File: src/rtl/shift_sequencer.sv
// shift_sequencer: step/direction controller for a 4-bit one-hot shifter.
// Generates a step strobe every TICK_DIV cycles with a direction flag, keeps a
// cycle-accurate mirror of the shifter pattern, and counts completed passes
// for LEFT, RIGHT and BOUNCE scrolling.
//
// Ports:
//   clk      in   system clock, rising edge
//   rst      in   synchronous active-high reset
//   start    in   run request, accepted only in IDLE with a non-zero mode
//   stop     in   abort request, priority over start
//   mode     in   00 none, 01 left, 10 right, 11 bounce (latched on start)
//   passes   in   passes before done, 0 = forever (latched on start)
//   step     out  one-cycle shift enable
//   flag     out  direction for the current step, 1 = left
//   pos      out  mirror of the shifter pattern
//   busy     out  high while running
//   done     out  one-cycle pulse when the programmed passes complete
//   pass_cnt out  passes completed in the current run (wraps mod 16)
module shift_sequencer #(
  parameter int unsigned TICK_DIV = 12_500_000
) (
  input  logic       clk,
  input  logic       rst,
  input  logic       start,
  input  logic       stop,
  input  logic [1:0] mode,
  input  logic [3:0] passes,
  output logic       step,
  output logic       flag,
  output logic [3:0] pos,
  output logic       busy,
  output logic       done,
  output logic [3:0] pass_cnt
);

  localparam logic [1:0] StIdle = 2'd0;
  localparam logic [1:0] StRun  = 2'd1;
  localparam logic [1:0] StDone = 2'd2;

  localparam logic [1:0] ModeNone   = 2'd0;
  localparam logic [1:0] ModeLeft   = 2'd1;
  localparam logic [1:0] ModeRight  = 2'd2;
  localparam logic [1:0] ModeBounce = 2'd3;

  localparam logic [23:0] TickLast = 24'(TICK_DIV - 1);

  logic [1:0]  state_q, state_d;
  logic [23:0] presc_q, presc_d;
  logic [3:0]  pos_q, pos_d;
  logic [3:0]  pass_cnt_q, pass_cnt_d;
  logic [1:0]  mode_q, mode_d;
  logic [3:0]  passes_q, passes_d;
  logic        dir_q, dir_d;  // bounce travel direction, 1 = left

  logic       in_run;
  logic       step_now;
  logic       flag_c;
  logic [3:0] pos_shift;
  logic       is_pass;
  logic [3:0] cnt_inc;

  always_comb begin
    in_run   = (state_q == StRun);
    step_now = in_run && !stop && (presc_q == TickLast);

    flag_c = 1'b0;
    if (in_run) begin
      case (mode_q)
        ModeLeft:  flag_c = 1'b1;
        ModeRight: flag_c = 1'b0;
        ModeBounce: begin
          // Reverse at either end so the pattern never falls off to 0000.
          if (pos_q == 4'b1000 && dir_q)       flag_c = 1'b0;
          else if (pos_q == 4'b0001 && !dir_q) flag_c = 1'b1;
          else                                 flag_c = dir_q;
        end
        default:   flag_c = 1'b0;
      endcase
    end

    // Shifter rule: an empty register injects a one at the entry end.
    if (pos_q == 4'b0000) pos_shift = flag_c ? 4'b0001 : 4'b1000;
    else                  pos_shift = flag_c ? {pos_q[2:0], 1'b0} : {1'b0, pos_q[3:1]};

    case (mode_q)
      ModeLeft:   is_pass = (pos_q == 4'b1000);
      ModeRight:  is_pass = (pos_q == 4'b0001);
      ModeBounce: is_pass = (pos_q == 4'b0010) && !flag_c;
      default:    is_pass = 1'b0;
    endcase
    cnt_inc = pass_cnt_q + 4'd1;
  end

  always_comb begin
    state_d    = state_q;
    presc_d    = presc_q;
    pos_d      = pos_q;
    pass_cnt_d = pass_cnt_q;
    mode_d     = mode_q;
    passes_d   = passes_q;
    dir_d      = dir_q;

    case (state_q)
      StIdle: begin
        if (start && !stop && mode != ModeNone) begin
          state_d    = StRun;
          presc_d    = '0;
          pos_d      = 4'b0000;
          pass_cnt_d = '0;
          mode_d     = mode;
          passes_d   = passes;
          dir_d      = (mode != ModeRight);
        end
      end
      StRun: begin
        if (stop) begin
          state_d = StIdle;
          pos_d   = 4'b0000;
          presc_d = '0;
        end else if (step_now) begin
          presc_d = '0;
          pos_d   = pos_shift;
          dir_d   = flag_c;
          if (is_pass) begin
            pass_cnt_d = cnt_inc;
            if (passes_q != 4'd0 && cnt_inc == passes_q) state_d = StDone;
          end
        end else begin
          presc_d = presc_q + 24'd1;
        end
      end
      StDone: begin
        state_d = StIdle;
        pos_d   = 4'b0000;
        presc_d = '0;
      end
      default: begin
        state_d = StIdle;
        pos_d   = 4'b0000;
        presc_d = '0;
      end
    endcase
  end

  always_ff @(posedge clk) begin
    if (rst) begin
      state_q    <= StIdle;
      presc_q    <= '0;
      pos_q      <= '0;
      pass_cnt_q <= '0;
      mode_q     <= ModeNone;
      passes_q   <= '0;
      dir_q      <= 1'b0;
    end else begin
      state_q    <= state_d;
      presc_q    <= presc_d;
      pos_q      <= pos_d;
      pass_cnt_q <= pass_cnt_d;
      mode_q     <= mode_d;
      passes_q   <= passes_d;
      dir_q      <= dir_d;
    end
  end

  assign step     = step_now;
  assign flag     = flag_c;
  assign pos      = pos_q;
  assign busy     = in_run;
  assign done     = (state_q == StDone);
  assign pass_cnt = pass_cnt_q;

endmodule

File: config.mk
export PLATFORM = ihp-sg13g2
export DESIGN_NAME = shift_sequencer
export DESIGN_NICKNAME = d
export VERILOG_FILES = /design/src/rtl/shift_sequencer.sv
export SDC_FILE = /design/constraint.sdc
export NUM_CORES = 1
export LEC_CHECK = 0
export ABC_AREA = 1
export BUFFER_PORTS_ARGS = -buffer_cell sg13g2_buf_2
export CAP_MARGIN = 20
export CORE_MARGIN = 24
export CORE_UTILIZATION = 53
export CTS_CLUSTER_DIAMETER = 60
export DETAILED_ROUTE_END_ITERATION = 12
export GPL_TIMING_DRIVEN = 0
export PLACE_DENSITY = 0.74
export SYNTH_ARGS = -nofsm -noshare
export SYNTH_HDL_FRONTEND = slang
export SYNTH_SLANG_ARGS = --single-unit
File: constraint.sdc
create_clock -name clk -period 2.5 [get_ports clk]
set_input_delay 0.25 -clock clk [delete_from_list [all_inputs] [get_ports clk]]
set_output_delay 0.25 -clock clk [all_outputs]
set_load 0.01 [all_outputs]
==> results of run 1 <==
metrics by stage:
step           area [um^2]  setup WS, ns  hold slack, ns  utilization, %  instances
4_1_cts               4800         0.589           0.172            65.8        379
3_3_place_gp          4590         0.657           0.276            62.9        357
5_1_grt               4800         0.355           0.157            65.8        379
6_report              4800         0.615           0.179            65.8        379
2_1_floorplan         4400          1.16           0.262               -        336
3_5_place_dp          4640         0.460           0.277            63.5        363
Yosys cell counts:
cell type / instances / area share [%]
nor3_1: 20 / 4.4
nor4_1: 1 / 0.26
nor3_2: 3 / 1.2
dfrbpq_1: 41 / 49
nand3b_1: 1 / 0.31
buf_2: 1 / 0.22
nand2_2: 5 / 1.3
inv_2: 1 / 0.18
nand2_1: 43 / 7.6
xnor2_1: 4 / 1.4
nand2b_1: 4 / 0.88
inv_1: 42 / 5.6
and2_1: 1 / 0.22
buf_1: 2 / 0.35
nor2_1: 38 / 6.7
nand4_1: 5 / 1.3
and3_1: 1 / 0.31
tiehi: 1 / 0.18
a221oi_1: 2 / 0.71
a21oi_1: 20 / 4.4
a21o_1: 1 / 0.31
nor2b_1: 8 / 1.8
nand3_1: 28 / 6.2
xor2_1: 1 / 0.35
o21ai_1: 19 / 4.2
nor2_2: 3 / 0.79
logic make-up after synthesis:
logic type | Yosys count | synth area share (%)
AO/OA/AOI/OAI | 42 | 9.62
XOR/XNOR | 5 | 1.77
buffers and inverters | 46 | 6.31
flip-flops | 41 | 48.9
other | 1 | 0.177
AND/OR/NAND/NOR | 161 | 33.3
metal layers:
metal | global-route usage [%] | share of wire (%) | vias to the layer above
Metal5 | 0 | 0 | -
Metal4 | 0 | 3.4 | 0
Metal3 | 8.94 | 46 | 40
Metal2 | 12.9 | 51 | 848
Metal1 | - | - | 1118
registers in the layout, summed over array words and instances (netlist names):
register and count:
presc_q 24, pass_cnt 4, passes_q 4, pos 4, mode_q 2, state_q 2
dir_q 1
critical path, stage by stage, from the launching register on:
cell and delay [ns]:
dfrbpq_1 0.20, nor2_1 0.11, inv_1 0.07, nor2_1 0.17, inv_1 0.08, buf_1 0.16
nand2_1 0.10, nand2_2 0.07, buf_1 0.17, nor2_2 0.21, inv_2 0.08, buf_1 0.18
nor3_1 0.15
worst min-delay path by stage:
stage	depth (start not counted)	endpoint	slack, ns	from
floorplan	2	presc_q[20]$_SDFFE_PP0P_	0.26	presc_q[20]$_SDFFE_PP0P_
global placement	2	presc_q[20]$_SDFFE_PP0P_	0.28	presc_q[20]$_SDFFE_PP0P_
detailed placement	2	presc_q[20]$_SDFFE_PP0P_	0.28	presc_q[20]$_SDFFE_PP0P_
CTS	2	presc_q[22]$_SDFFE_PP0P_	0.17	rst
global route	2	presc_q[22]$_SDFFE_PP0P_	0.16	rst
finish	2	presc_q[16]$_SDFFE_PP0P_	0.18	rst
power by group through the flow:
stage	clock network (W)	logic (W)	registers (W)
after floorplan	0	0.0000556	0.000919
after global placement	0	0.0000794	0.000919
after detailed placement	0	0.0000844	0.000920
after CTS	0.000300	0.0000850	0.000908
after global routing	0.000322	0.0000978	0.000908
final	0.000291	0.0000849	0.000908
final cells by class:
type | instances | area, um^2
Buffer | 3 | 23.6
Fill cell | 399 | 2500
Clock buffer | 9 | 131
Inverter | 43 | 236
Clock inverter | 7 | 38.1
Timing Repair Buffer | 27 | 234
Multi-Input combinational cell | 208 | 1840
Tie cell | 41 | 298
Sequential cell | 41 | 2010
==> results.sh, run 1 <==
export IMPL_slew_viol_final=0
export IMPL_drc=0
export IMPL_die_h_um=136
export IMPL_syn2layout_area_growth_pct=16.9
export IMPL_cp_max_fo=8
export IMPL_num_io_pins=22
export IMPL_drt_initial_drc_count=152
export IMPL_rrSetupSlack_ns=0.62
export IMPL_grt_pass1_wl_um=11100
export IMPL_clockBufferDepth=2
export IMPL_grt_pass1_vias=1988
export IMPL_setup_viol_count_final=0
export IMPL_drt_total_wl_um=6730
export IMPL_total_power_w=0.00128
export IMPL_wl_metal4_um=231
export IMPL_antenna_found_initial=0
export IMPL_avgSynthCellArea_um2=13.9
export IMPL_intPower_w=0.00107
export IMPL_setup_tns_ns=0
export IMPL_endpoint_kind="flop"
export IMPL_cp_endpoint="presc_q[18]$_SDFFE_PP0P_"
export IMPL_hold_path_class="in -> reg"
export IMPL_sequentialPowerShare_pct=70.7
export IMPL_drt_vias_per_instance=5.29
export IMPL_netlist_area_mm2=0.00411
export IMPL_switching_share_pct=16.5
export IMPL_critPathKind="reg -> reg"
export IMPL_metal3_length_um=3070
export IMPL_r2r_end="presc_q[18]$_SDFFE_PP0P_"
export IMPL_worst_ep_arrival_time_ns=1.97
export IMPL_p_sw_w=0.000212
export IMPL_clock_latency_ns=0.22
export IMPL_cts_root_buf="buf_4"
export IMPL_ys_ff_latch=41
export IMPL_clk_pin_slew_worst_paths_ns=0.04
export IMPL_cts_setup_buffers=0
export IMPL_rsz0062_at_grt="false"
export IMPL_cts_resized_gates=0
export IMPL_netlist_instances=296
export IMPL_dieArea_mm2=0.0185
export IMPL_ant_nets=0
export IMPL_cts_sinks=41
export IMPL_skew_ns=0.00625
export IMPL_slew_headroom_pct=86.0
export IMPL_antennaDiodeCount=0
export IMPL_p_leak_nw=169
export IMPL_ir_worst_vdd_mv=2.49
export IMPL_run_status="finished, final reports clean"
export IMPL_wl_metal2_um=3420
export IMPL_cts_tree="done"
export IMPL_io_buffers=21
export IMPL_wl_per_cell_um=17.7
export IMPL_required_ns=2.58
export IMPL_post_route_period_util_pct=75.4
export IMPL_start_kind="flop"
export IMPL_drv_cap=0
export IMPL_grt_total_usage_pct=5.35
export IMPL_final_nets=384
export IMPL_cts_hold_buf=0
export IMPL_grt_max_degree=9
export IMPL_worst_pin_slew_ns=0.352
export IMPL_cts_htree_levels=3
export IMPL_clockPowerShare_pct=22.7
export IMPL_hold_violations=0
export IMPL_fp_dieW_um=136
export IMPL_first_pass_iters=4
export IMPL_vias=2006
export IMPL_power_density_mw_per_mm2=267
export IMPL_synth_cell_types=26
export IMPL_tapCellCount=0
export IMPL_drive_gt1_share_pct=11.3
export IMPL_hpwlAfterDp_um=5350
export IMPL_cts_buffers=9
export IMPL_min_period_ns=1.88
export IMPL_core_mm2=0.00730
export IMPL_cp_startpoint="state_q[1]$_SDFFE_PP0P_"
export IMPL_core_rowCount=22
export IMPL_fmax_mhz=531
export IMPL_overflow=0
export IMPL_final_cell_mix="inv_1 (49), nand2_1 (43), dfrbpq_1 (41), tiehi (41), nor2_1 (38)"
export IMPL_mostFrequentLayoutCell="inv_1"
export IMPL_drv_fanout=0
export IMPL_place_congestion=0.458
export IMPL_initial_core_util_pct=56.3
export IMPL_timing_rr_start="state_q[1]$_SDFFE_PP0P_"
export IMPL_reg2regPathDepth=12
export IMPL_synth_warnings=1
export IMPL_combPwrFrac_pct=6.6
export IMPL_yosysSeqAreaShare_pct=48.9
(Power assumes the default switching activity.)
==> run 2, diff against run 1 <==
- PLACE_DENSITY: 0.74 -> 0.77
- clock period: 2.5 -> 1.6 ns (I/O delays scaled with it)
==> results.sh, run 2 (same netlist as run 1, synthesis figures left out) <==
export IMPL_core_rowCount=22
export IMPL_metal3_length_um=3170
export IMPL_cp_slowest_cell="dfrbpq_2"
export IMPL_tapCellCount=0
export IMPL_fillers=373
export IMPL_drc=0
export IMPL_cp_max_fo=6
export IMPL_min_period_ns=1.49
export IMPL_postLayoutCellArea_mm2=0.00503
export IMPL_mostFrequentLayoutCell="inv_1"
export IMPL_seq_area_mm2=0.00201
export IMPL_final_nets=407
export IMPL_r2r_end="pass_cnt[1]$_SDFFE_PP0P_"
export IMPL_first_pass_iters=4
export IMPL_crit_chain="nand3_1 -> buf_1 -> nor2b_1 -> nand2_2 -> nor3_2 -> nand2_2 -> o21ai_1 -> buf_2 -> nand3_1 -> nand2_1 -> nor2b_1"
export IMPL_utilization_pct=68.9
export IMPL_dieArea_mm2=0.0185
export IMPL_cts_tree="done"
export IMPL_die_h_um=136
export IMPL_cts_htree_levels=3
export IMPL_worst_pin_slew_ns=0.191
export IMPL_slew_viol_final=0
export IMPL_fmax_mhz=671
export IMPL_place_congestion=0.462
export IMPL_slew_headroom_pct=92.4
export IMPL_largest_reg_flops=24
export IMPL_ant_nets=0
export IMPL_reg2regPathDepth=11
export IMPL_drt_initial_drc_count=121
export IMPL_wl_per_cell_um=19.2
export IMPL_whs_ns=0.0853
export IMPL_syn2layout_area_growth_pct=22.4
export IMPL_cts_buffers=9
export IMPL_cp_endpoint="pass_cnt[1]$_SDFFE_PP0P_"
export IMPL_clk_pin_slew_worst_paths_ns=0.04
export IMPL_rrSetupSlack_ns=0.11
export IMPL_grt_max_degree=9
export IMPL_drv_cap=0
export IMPL_drv_fanout=0
export IMPL_antenna_found_initial=0
export IMPL_crit_path_max_incr_delay_ns=0.20
export IMPL_timing_rr_start="presc_q[0]$_SDFFE_PP0P_"
export IMPL_num_io_pins=22
export IMPL_overflow=0
export IMPL_grt_pass1_wl_um=12000
export IMPL_run_status="finished, final reports clean"
export IMPL_multi_input_area_mm2=0.00188
export IMPL_clock_latency_ns=0.23
export IMPL_skew_ns=0.00836
export IMPL_grt_total_usage_pct=5.78
export IMPL_cts_sinks=41
export IMPL_drive_gt1_share_pct=14.7
export IMPL_antennaDiodeCount=0
export IMPL_post_route_period_util_pct=93.2
export IMPL_initial_core_util_pct=56.3
export IMPL_drt_total_wl_um=7730
export IMPL_critPathKind="reg -> reg"
export IMPL_endpoint_kind="flop"
export IMPL_stdcell_count=402
export IMPL_vias=2153
export IMPL_worst_ep_arrival_time_ns=1.60
export IMPL_fp_dieW_um=136
export IMPL_p_leak_nw=161
export IMPL_clockBufferDepth=2
export IMPL_start_kind="flop"
export IMPL_ir_worst_vdd_mv=4.75
export IMPL_regMostFlops="presc_q"
export IMPL_wl_metal4_um=352
export IMPL_hpwlAfterDp_um=5580
export IMPL_drt_vias_per_instance=5.36
export IMPL_required_ns=1.71
export IMPL_place_inst=363
export IMPL_final_cell_mix="inv_1 (49), tiehi (41), dfrbpq_1 (40)"
export IMPL_core_mm2=0.00730
export IMPL_place_area_mm2=0.00464
export IMPL_wl_metal2_um=4200
export IMPL_cp_startpoint="presc_q[0]$_SDFFE_PP0P_"
export IMPL_setup_viol_count_final=0
export IMPL_power_density_mw_per_mm2=404
export IMPL_grt_pass1_vias=2100
export IMPL_hold_violations=0
export IMPL_hold_path_class="in -> reg"
export IMPL_cts_root_buf="buf_4"
export IMPL_io_buffers=21
export IMPL_cts_hold_buf=0
run 2: cell count changes in the layout (fill, tap and decap cells not counted), moves of 2 or more:
| cell | before | now |
|---|---|---|
| nor3_1 | 20 | 17 |
| nand2_1 | 43 | 39 |
| buf_2 | 22 | 27 |
| nor2_1 | 38 | 36 |
| nor3_2 | 3 | 6 |
| nand2_2 | 5 | 9 |
| buf_1 | 8 | 25 |
| nor2_2 | 3 | 5 |
run 2: routing by layer:
metal   GRT usage (%)  part of all wire (%)  vias up
Metal2           14.8                    54      927
Metal3           8.96                    41       62
Metal4         0.0760                   4.6        0
Metal1              -                     -     1164
Metal5              0                     0        -
run 2: cell type report:
class                           count  share of cell area (%)
Inverter                           43                    4.69
Timing Repair Buffer               50                    8.29
Buffer                              3                   0.469
Multi-Input combinational cell    208                    37.3
Sequential cell                    41                    39.9
Clock inverter                      7                   0.757
Tie cell                           41                    5.91
Clock buffer                        9                    2.60
run 2: worst min path at each step:
stage,from,end,slack [ns],cells after the start
3_5_place_dp,presc_q[20]$_SDFFE_PP0P_,presc_q[20]$_SDFFE_PP0P_,0.28,2
5_1_grt,rst,presc_q[16]$_SDFFE_PP0P_,0.08,2
3_3_place_gp,presc_q[20]$_SDFFE_PP0P_,presc_q[20]$_SDFFE_PP0P_,0.28,2
6_report,rst,presc_q[16]$_SDFFE_PP0P_,0.09,2
2_1_floorplan,rst,presc_q[16]$_SDFFE_PP0P_,0.21,1
4_1_cts,rst,presc_q[16]$_SDFFE_PP0P_,0.08,2
run 2: critical path, delay by kind of cell (launching register included):
family / cells / cell delay, ns
buffers and inverters: 2 / 0.27
flip-flops: 1 / 0.20
AND/OR/NAND/NOR: 8 / 0.69
AO/OA/AOI/OAI: 1 / 0.20
run 2: through the flow:
stage	power (W)	worst slack (ns)	TNS (ns)
after floorplan	0.00152	0.262	0
after global placement	0.00156	-0.152	-1.29
after detailed placement	0.00157	-0.359	-3.13
after CTS	0.00203	0.00953	0
after global routing	0.00211	-0.0514	-0.161
final	0.00203	0.109	0
run 2: report_power, final:
group | internal [W] | total [W] | switching [W]
combinational | 0.0000543 | 0.000149 | 0.0000945
sequential | 0.00141 | 0.00142 | 0.0000105
clock | 0.000220 | 0.000467 | 0.000247
total | 0.00168 | 0.00203 | 0.000352
run 2: what timing repair did:
| item | in CTS | in global routing |
|---|---|---|
| gates resized for setup | 4 | 11 |
| hold endpoints to repair | 0 | 0 |
| pin swaps | 3 | 10 |
| setup endpoints to repair | 19 | 21 |
| setup buffers | 4 | 19 |
==> run 3, diff against run 2 <==
- PLACE_DENSITY: 0.77 -> 0.83
==> results.sh, run 3 (same netlist as run 1, synthesis figures left out) <==
export IMPL_first_pass_iters=4
export IMPL_core_mm2=0.00730
export IMPL_tapCellCount=0
export IMPL_reg2regPathDepth=11
export IMPL_antennaDiodeCount=0
export IMPL_stdcell_count=402
export IMPL_grt_max_degree=9
export IMPL_hold_violations=0
export IMPL_drv_fanout=0
export IMPL_mostFrequentLayoutCell="inv_1"
export IMPL_overflow=0
export IMPL_place_congestion=0.460
export IMPL_seq_area_mm2=0.00201
export IMPL_power_density_mw_per_mm2=406
export IMPL_min_period_ns=1.54
export IMPL_num_io_pins=22
export IMPL_switching_share_pct=17.2
export IMPL_p_sw_w=0.000350
export IMPL_largest_reg_flops=24
export IMPL_ant_nets=0
export IMPL_critPathKind="reg -> reg"
export IMPL_clk_pin_slew_worst_paths_ns=0.05
export IMPL_cp_startpoint="presc_q[0]$_SDFFE_PP0P_"
export IMPL_syn2layout_area_growth_pct=21.9
export IMPL_grt_total_usage_pct=5.73
export IMPL_worst_pin_slew_ns=0.205
export IMPL_timing_rr_start="presc_q[0]$_SDFFE_PP0P_"
export IMPL_p_leak_nw=158
export IMPL_core_rowCount=22
export IMPL_die_h_um=136
export IMPL_setup_viol_count_final=0
export IMPL_wl_metal2_um=4030
export IMPL_vias=2146
export IMPL_cp_endpoint="pass_cnt[3]$_SDFFE_PP0P_"
export IMPL_regMostFlops="presc_q"
export IMPL_run_status="finished, final reports clean"
export IMPL_io_buffers=21
export IMPL_drt_vias_per_instance=5.34
export IMPL_dieArea_mm2=0.0185
export IMPL_hold_depth=2
export IMPL_cp_max_fo=5
export IMPL_sequentialPowerShare_pct=69.8
export IMPL_fmax_mhz=649
export IMPL_final_nets=407
export IMPL_cts_root_buf="buf_4"
export IMPL_grt_pass1_vias=2137
export IMPL_drive_gt1_share_pct=13.4
export IMPL_wl_per_cell_um=18.7
export IMPL_metal3_length_um=3150
export IMPL_utilization_pct=68.6
export IMPL_multi_input_area_mm2=0.00185
export IMPL_rrSetupSlack_ns=0.06
export IMPL_antenna_found_initial=0
export IMPL_drc=0
export IMPL_place_inst=363
export IMPL_intPower_w=0.00168
export IMPL_wl_metal4_um=303
export IMPL_start_kind="flop"
export IMPL_endpoint_kind="flop"
export IMPL_final_cell_mix="inv_1 (49), nand2_1 (41), tiehi (41)"
export IMPL_slew_viol_final=0
export IMPL_drt_initial_drc_count=172
export IMPL_cts_tree="done"
export IMPL_cts_htree_levels=3
export IMPL_post_route_period_util_pct=96.3
export IMPL_drt_total_wl_um=7510
export IMPL_ir_worst_vdd_mv=4.33
export IMPL_slew_headroom_pct=91.8
export IMPL_required_ns=1.72
export IMPL_clockPowerShare_pct=22.9
export IMPL_cts_buffers=9
export IMPL_hpwlAfterDp_um=5460
export IMPL_initial_core_util_pct=56.3
export IMPL_worst_ep_arrival_time_ns=1.66
export IMPL_clockBufferDepth=2
export IMPL_hold_path_class="in -> reg"
export IMPL_clock_latency_ns=0.23
export IMPL_combPwrFrac_pct=7.3
export IMPL_grt_pass1_wl_um=12000
export IMPL_drv_cap=0
export IMPL_fillers=388
export IMPL_cts_sinks=41
export IMPL_fp_dieW_um=136
export IMPL_r2r_end="pass_cnt[3]$_SDFFE_PP0P_"
export IMPL_skew_ns=0.00458
## run 3: cell count changes in the layout (fill, tap and decap cells not counted)
cell,change
nor3_1,+3
nor3_2,-3
buf_2,-2
nand2_1,+2
nand2_2,-2
buf_1,+1
buf_4,+1
nor2_1,-1
nor2_2,+1
## run 3: how the worst min path moves through the flow
stage	start	endpoint	slack, ns
3_5_place_dp	presc_q[20]$_SDFFE_PP0P_	presc_q[20]$_SDFFE_PP0P_	0.28
6_report	rst	presc_q[16]$_SDFFE_PP0P_	0.09
2_1_floorplan	rst	presc_q[16]$_SDFFE_PP0P_	0.21
4_1_cts	rst	presc_q[16]$_SDFFE_PP0P_	0.07
5_1_grt	rst	presc_q[16]$_SDFFE_PP0P_	0.06
3_3_place_gp	presc_q[20]$_SDFFE_PP0P_	presc_q[20]$_SDFFE_PP0P_	0.28
## run 3: what timing repair did
item,4_1_cts,5_1_grt
hold buffers,0,0
pin swaps,2,11
endpoints found under the setup margin,16,21
setup buffers,2,21
gates resized for setup,3,9
## run 3: per-stage QoR
stage	hold slack, ns	instance area (um^2)	total power, W	setup WS [ns]	TNS (ns)
after floorplan	0.213	4400	0.00152	0.262	0
after detailed placement	0.280	4640	0.00157	-0.321	-2.76
after global routing	0.0638	5010	0.00211	-0.111	-1.09
after CTS	0.0748	4830	0.00203	0.00788	0
after global placement	0.275	4590	0.00156	-0.118	-1.02
final	0.0851	5010	0.00203	0.0587	0
## run 3: layout make-up
| class | count | area share (%) |
|---|---|---|
| sequential | 41 | 40.1 |
| multi-input combinational | 208 | 37.0 |
| timing repair buffer | 50 | 8.40 |
| tie | 41 | 5.94 |
| inverter | 43 | 4.71 |
| clock buffer | 9 | 2.61 |
| clock inverter | 7 | 0.760 |
| buffer | 3 | 0.471 |
## run 3: metal layers
layer | part of all wire (%) | track usage (%) | vias up
Metal2 | 54 | 14.3 | 908
Metal1 | - | - | 1168
Metal3 | 42 | 9.22 | 68
Metal4 | 4.0 | 0 | 2
Metal5 | 0.24 | 0 | -
## run 3: worst max-delay path: stages, from the launching register on
cell	delay, ns
dfrbpq_2	0.21
nand3_1	0.13
buf_1	0.10
nor2b_1	0.10
nand2_1	0.12
nor3_1	0.13
nand2_2	0.09
o21ai_1	0.21
buf_1	0.17
nand3_1	0.10
nand2_1	0.05
nor2b_1	0.03
## run 3: power groups by stage
| stage | Sequential, W | Combinational (W) | Clock, W |
|---|---|---|---|
| final | 0.00142 | 0.000148 | 0.000466 |
| after global routing | 0.00142 | 0.000168 | 0.000521 |
| after CTS | 0.00142 | 0.000135 | 0.000481 |
| after detailed placement | 0.00144 | 0.000131 | 0 |
| after global placement | 0.00144 | 0.000123 | 0 |
| after floorplan | 0.00144 | 0.0000869 | 0 |
